### src/rtl/dmem_store_buffer.sv
// M-stage data-memory bridge: stores retire into a DEPTH-entry FIFO and drain to a valid/ready word port; loads stall the core until ReadData lands.
// `define STORE_FWD_CHECK_EN lets loads bypass queued stores to other words; otherwise every load waits for a full drain.
module dmem_store_buffer #(
  parameter int XLEN  = 32,
  parameter int DEPTH = 4
) (
  input  logic            clk,
  input  logic            reset,
  input  logic            MemWrite,
  input  logic            MemRead,
  input  logic [XLEN-1:0] ALUResultM,
  input  logic [XLEN-1:0] WriteData,
  input  logic [XLEN-1:0] mask,
  output logic [XLEN-1:0] ReadData,
  output logic            stallM,
  output logic            mem_req,
  output logic            mem_we,
  output logic [XLEN-1:0] mem_addr,
  output logic [XLEN-1:0] mem_wdata,
  output logic [3:0]      mem_wstrb,
  input  logic            mem_ready,
  input  logic            mem_rvalid,
  input  logic [XLEN-1:0] mem_rdata
);

  localparam int          PW       = $clog2(DEPTH);
  localparam logic [PW:0] FULL_CNT = (PW+1)'(DEPTH);

  typedef enum logic [2:0] {IDLE, DRAIN, REQ, RESP, DONE} state_t;

  state_t           state_q, state_d;
  logic [XLEN-1:0]  addr_q [DEPTH];
  logic [XLEN-1:0]  addr_d [DEPTH];
  logic [XLEN-1:0]  data_q [DEPTH];
  logic [XLEN-1:0]  data_d [DEPTH];
  logic [3:0]       strb_q [DEPTH];
  logic [3:0]       strb_d [DEPTH];
  logic [DEPTH-1:0] vld_q, vld_d;
  logic [PW-1:0]    head_q, head_d, tail_q, tail_d;
  logic [PW:0]      count_q, count_d;
  logic [XLEN-1:0]  rdata_q, rdata_d;
  logic             wpend_q, wpend_d;

  logic [XLEN-1:0]  waddr;
  logic [3:0]       st_strb;
  logic             empty, full, blocked, load_wants, drain_en, go_req, push, pop;
  logic             unused_bits;

  assign waddr       = {ALUResultM[XLEN-1:2], 2'b00};
  assign st_strb     = {mask[24], mask[16], mask[8], mask[0]};
  assign empty       = (count_q == '0);
  assign full        = (count_q == FULL_CNT);
  assign unused_bits = ^{mask, ALUResultM[1:0]};

`ifdef STORE_FWD_CHECK_EN
  always_comb begin
    blocked = 1'b0;
    for (int i = 0; i < DEPTH; i++) begin
      if (vld_q[i] && (addr_q[i] == waddr)) blocked = 1'b1;
    end
  end
`else
  always_comb begin
    blocked = !empty;
  end
`endif

  // A store already shown on the bus keeps it until accepted, even if a load wants the port.
  always_comb begin
    load_wants = ((state_q == IDLE) && MemRead && !blocked) || ((state_q == DRAIN) && !blocked);
    drain_en   = !empty && (state_q inside {IDLE, DRAIN, DONE}) && !(load_wants && !wpend_q);
    go_req     = load_wants && !(drain_en && !mem_ready);
    stallM     = (MemWrite && full) || ((state_q == IDLE) && MemRead) ||
                 (state_q inside {DRAIN, REQ, RESP});
    push       = MemWrite && !stallM;
    pop        = drain_en && mem_ready;
  end

  always_comb begin
    state_d = state_q;
    rdata_d = rdata_q;
    case (state_q)
      IDLE:    if (MemRead) state_d = go_req ? REQ : DRAIN;
      DRAIN:   if (go_req) state_d = REQ;
      REQ:     if (mem_ready) state_d = RESP;
      RESP: begin
        if (mem_rvalid) begin
          state_d = DONE;
          rdata_d = mem_rdata;
        end
      end
      DONE:    state_d = IDLE;
      default: state_d = IDLE;
    endcase
  end

  always_comb begin
    addr_d  = addr_q;
    data_d  = data_q;
    strb_d  = strb_q;
    vld_d   = vld_q;
    head_d  = head_q;
    tail_d  = tail_q;
    count_d = count_q + (PW+1)'(push) - (PW+1)'(pop);
    wpend_d = drain_en && !mem_ready;
    if (pop) begin
      vld_d[head_q] = 1'b0;
      head_d        = head_q + PW'(1);
    end
    if (push) begin
      addr_d[tail_q] = waddr;
      data_d[tail_q] = WriteData;
      strb_d[tail_q] = st_strb;
      vld_d[tail_q]  = 1'b1;
      tail_d         = tail_q + PW'(1);
    end
  end

  always_ff @(posedge clk) begin
    if (reset) begin
      state_q <= IDLE;
      vld_q   <= '0;
      head_q  <= '0;
      tail_q  <= '0;
      count_q <= '0;
      rdata_q <= '0;
      wpend_q <= 1'b0;
    end else begin
      state_q <= state_d;
      vld_q   <= vld_d;
      head_q  <= head_d;
      tail_q  <= tail_d;
      count_q <= count_d;
      rdata_q <= rdata_d;
      wpend_q <= wpend_d;
    end
  end

  always_ff @(posedge clk) begin
    addr_q <= addr_d;
    data_q <= data_d;
    strb_q <= strb_d;
  end

  assign ReadData  = rdata_q;
  assign mem_req   = drain_en || (state_q == REQ);
  assign mem_we    = drain_en;
  assign mem_addr  = drain_en ? addr_q[head_q] : waddr;
  assign mem_wdata = data_q[head_q];
  assign mem_wstrb = drain_en ? strb_q[head_q] : 4'b0000;

endmodule

### config.mk
export PLATFORM = asap7
export DESIGN_NAME = dmem_store_buffer
export DESIGN_NICKNAME = d
export VERILOG_FILES = /design/src/rtl/dmem_store_buffer.sv
export SDC_FILE = /design/constraint.sdc
export NUM_CORES = 1
export LEC_CHECK = 0
export ABC_AREA = 1
export BUFFER_PORTS_ARGS = -buffer_cell BUFx2_ASAP7_75t_R
export CAP_MARGIN = 20
export CORE_UTILIZATION = 31
export CORNER = TC
export CTS_CLUSTER_DIAMETER = 15
export CTS_CLUSTER_SIZE = 40
export DETAILED_ROUTE_END_ITERATION = 10
export PLACE_DENSITY = 0.47
export SETUP_SLACK_MARGIN = 30.0
export SYNTH_ARGS = -nofsm -noshare
export SYNTH_HDL_FRONTEND = slang
export SYNTH_SLANG_ARGS = --single-unit
export TNS_END_PERCENT = 1
### constraint.sdc
# times in ps, capacitances in fF
create_clock -name clk -period 370 [get_ports clk]
set_clock_uncertainty 5 [all_clocks]
set_input_delay 37 -clock clk [delete_from_list [all_inputs] [get_ports clk]]
set_output_delay 37 -clock clk [all_outputs]
set_load 2 [all_outputs]
==> run metrics <==
Synth warnings=1; Final Hold Vio Count=0; M4 WL=356 um; DR DRC count=0; max-slew violation count=0; number of port buffers=204; Die Ht=27.82 um; RSZ-0062 raised after global routing=yes; Yosys reg bits=306; commonest non-fill, non-tap cell in the layout=BUFx2; grt ovf=0; first-pass GRT wire length=7.439 mm; crit path capture type=primary output; post-synthesis sequential area ratio=43.16%; DP HPWL=2.922 mm; r2r startpoint=state_q[1]$_SDFFE_PP0P_; NumNets Final=2,274; drt first pass iters=4; max_cap viols=0; Initial Util=31.29%; Static Leakage=242.4 nW; Max Fclk=2576 MHz; reg2reg end=data_q[121]$_DFFE_PP_; CTS tree=done; Die Span X=27.82 um; clock slew at reported path FFs=27 ps; gpl congestion=0.5381; crit path DAT=346 ps; DR iter-0 viols=194; M2 WL=2.158 mm; H-tree depth=1; number of diodes=0; leading area contributor after synthesis=DFFHQNx1; routing usage on M3=14.91%; VDD IR-drop max=0.004838 V; grt M2 use=18.47%; slack of the critical path=-18.26 ps; R2R depth=10; antenna viol nets, final=0; Pwr Density=17,950 nW/um2; placed cells=2,062; cell count of the worst hold path=4; Hold Path End=addr_q[124]$_DFFE_PP_; non-filler instance count after layout=2,383; Yosys cell types=27; M3 wire length=2.247 mm; CP Max Fanout=7; failing checks=negative setup slack; GRT Overall Usage=7.409%; CP Launch Type=register; worst skew pair latency=86 ps; vias per cell=6.340; CTS max path bufs=3; Tightest Hold Check Type=in -> reg; num rows=95; final core utilization=39.15%; io pins=237; Core Box Area=660.7 um2; actual slew at the worst max-slew pin=151.9 ps; fin crit share=104.9%; pre-CTS setup slack=32.74 ps; reg-to-reg slack, setup=28 ps; die area=774.2 um2; proportion of layout cells with a drive suffix above 1=30.16%; largest net degree at the start of global routing=81; via count=15,108; Inserted Clock Buffers=12; Synth Area per Inst=0.1226 um2; # clock sinks=306; Top Usage Layer GRT=M2; routed len/inst=2.043 um; M4 usage=1.436%; CP Class=reg -> out; CP required=328 ps; Max-Slew Margin vs Limit=52.53%; Synth Instances=1,687; vias in the first global route=14,415; Area Growth Syn to Fin=25.12%; # setup viols final=57; Post-Route WL=4.868 mm; beginning of the worst hold path=ALUResultM[28]; Area contributors post-synth=DFFHQNx1 43%, AO21x1 18%, OAI21x1 9.5%; most frequent cells in the layout=436 x BUFx2, 428 x AO21x1, 301 x DFFHQNx1; post-synth top area share=43.16%; Tmin final=388.3 ps; Root Buffer=BUFx8; Netlist Area Pre-Place=206.7 um2; outcome=finished, violations left
sequential cells by signal, summed over array words and instances, names as in the netlist:
signal    flops
addr_q      120
head_q        2
count_q       3
strb_q       16
tail_q        2
state_q       3
ReadData     32
data_q      128
layer usage:
metal,up-vias,share of wire [%]
M6,0,0
M5,0,2.2
M2,8130,44
M1,6285,-
M4,107,7.3
M7,-,0
M3,586,46
timing repair:
| action | CTS | global route |
|---|---|---|
| pin swaps | 25 | 39 |
| setup endpoints to repair | 67 | 194 |
| hold buffers | 272 | 8 |
| resized for setup | 62 | 70 |
| setup buffers | 10 | 3 |
| endpoints found under the hold margin | 304 | 12 |
| gates cloned | 7 | 1 |
worst max-delay path: stages (launching register included):
cell and delay [ps]:
DFFHQNx3 94, BUFx6f 32, BUFx16f 25, AO21x1 23, AO21x1 22, AO21x1 23
OAI21x1 10, BUFx3 22
metrics by stage:
| stage | hold slack [ps] | cell area, um2 | setup TNS, ps | total power [mW] |
|---|---|---|---|---|
| after floorplan | 40.20 | 206.8 | 0 | 3.393 |
| after global placement | 60.14 | 225.0 | 0 | 3.832 |
| after detailed placement | 60.27 | 225.0 | 0 | 3.838 |
| after CTS | 0.04678 | 254.5 | -736.3 | 4.606 |
| after global routing | 0.1070 | 258.7 | -1522 | 4.833 |
| final | 2.008 | 258.7 | -521.8 | 4.643 |
layout make-up:
type | instances | area, um2
fillers | 3294 | 402.0
tie cells | 2 | 0.08748
well taps | 238 | 6.940
multi-input cells | 1013 | 97.04
clock buffers | 16 | 4.126
repair buffers | 557 | 48.65
repair inverters | 1 | 0.08748
clock inverters | 4 | 1.429
flip-flops and latches | 306 | 89.33
inverters | 246 | 10.98
logic make-up (layout without fill, tap and decap cells):
logic type / count (synthesis) / after routing / share of synthesized area (%)
simple gates: 365 / 365 / 15.80
compound gates: 645 / 645 / 30.39
xor+xnor: 2 / 2 / 0.1551
other cells: 1 / 2 / 0.02116
fa+ha+maj: 1 / 1 / 0.09873
flops: 306 / 306 / 43.16
buf+inv: 367 / 824 / 10.37
how the worst max path moves through the flow:
stage / from / endpoint / depth (start not counted) / slack [ps]
CTS: head_q[1]$_SDFFE_PP0P_ / mem_addr[6] / 7 / -21
global route: head_q[1]$_SDFFE_PP0P_ / mem_addr[7] / 7 / -34
floorplan: count_q[1]$_SDFF_PP0_ / count_q[1]$_SDFF_PP0_ / 7 / 41
finish: head_q[1]$_SDFFE_PP0P_ / mem_addr[6] / 7 / -18
global placement: count_q[1]$_SDFF_PP0_ / mem_addr[30] / 7 / 31
detailed placement: state_q[0]$_SDFFE_PP0P_ / data_q[101]$_DFFE_PP_ / 8 / 33
cells in the mapped netlist, drive strengths merged:
cell	number
AND4	1
AND2	1
BUF	121
NOR2	144
DFFHQN	306
AOI211	2
AND3	4
NAND3	4
AOI21	10
AO21	428
OA211	32
AOI22	1
NAND2	210
OA21	4
INV	246
XOR2	2
OAI21	168
FA	1
OR3	1
TIELO	1
power by group:
part / switching (mW) / total [mW] / leakage (nW) / internal (mW)
clock: 0.347 / 0.595 / 7.36 / 0.249
combinational: 1.11 / 2.29 / 166 / 1.18
sequential: 0.208 / 1.76 / 69.0 / 1.55
No activity file was read; power rests on OpenSTA's default activity.
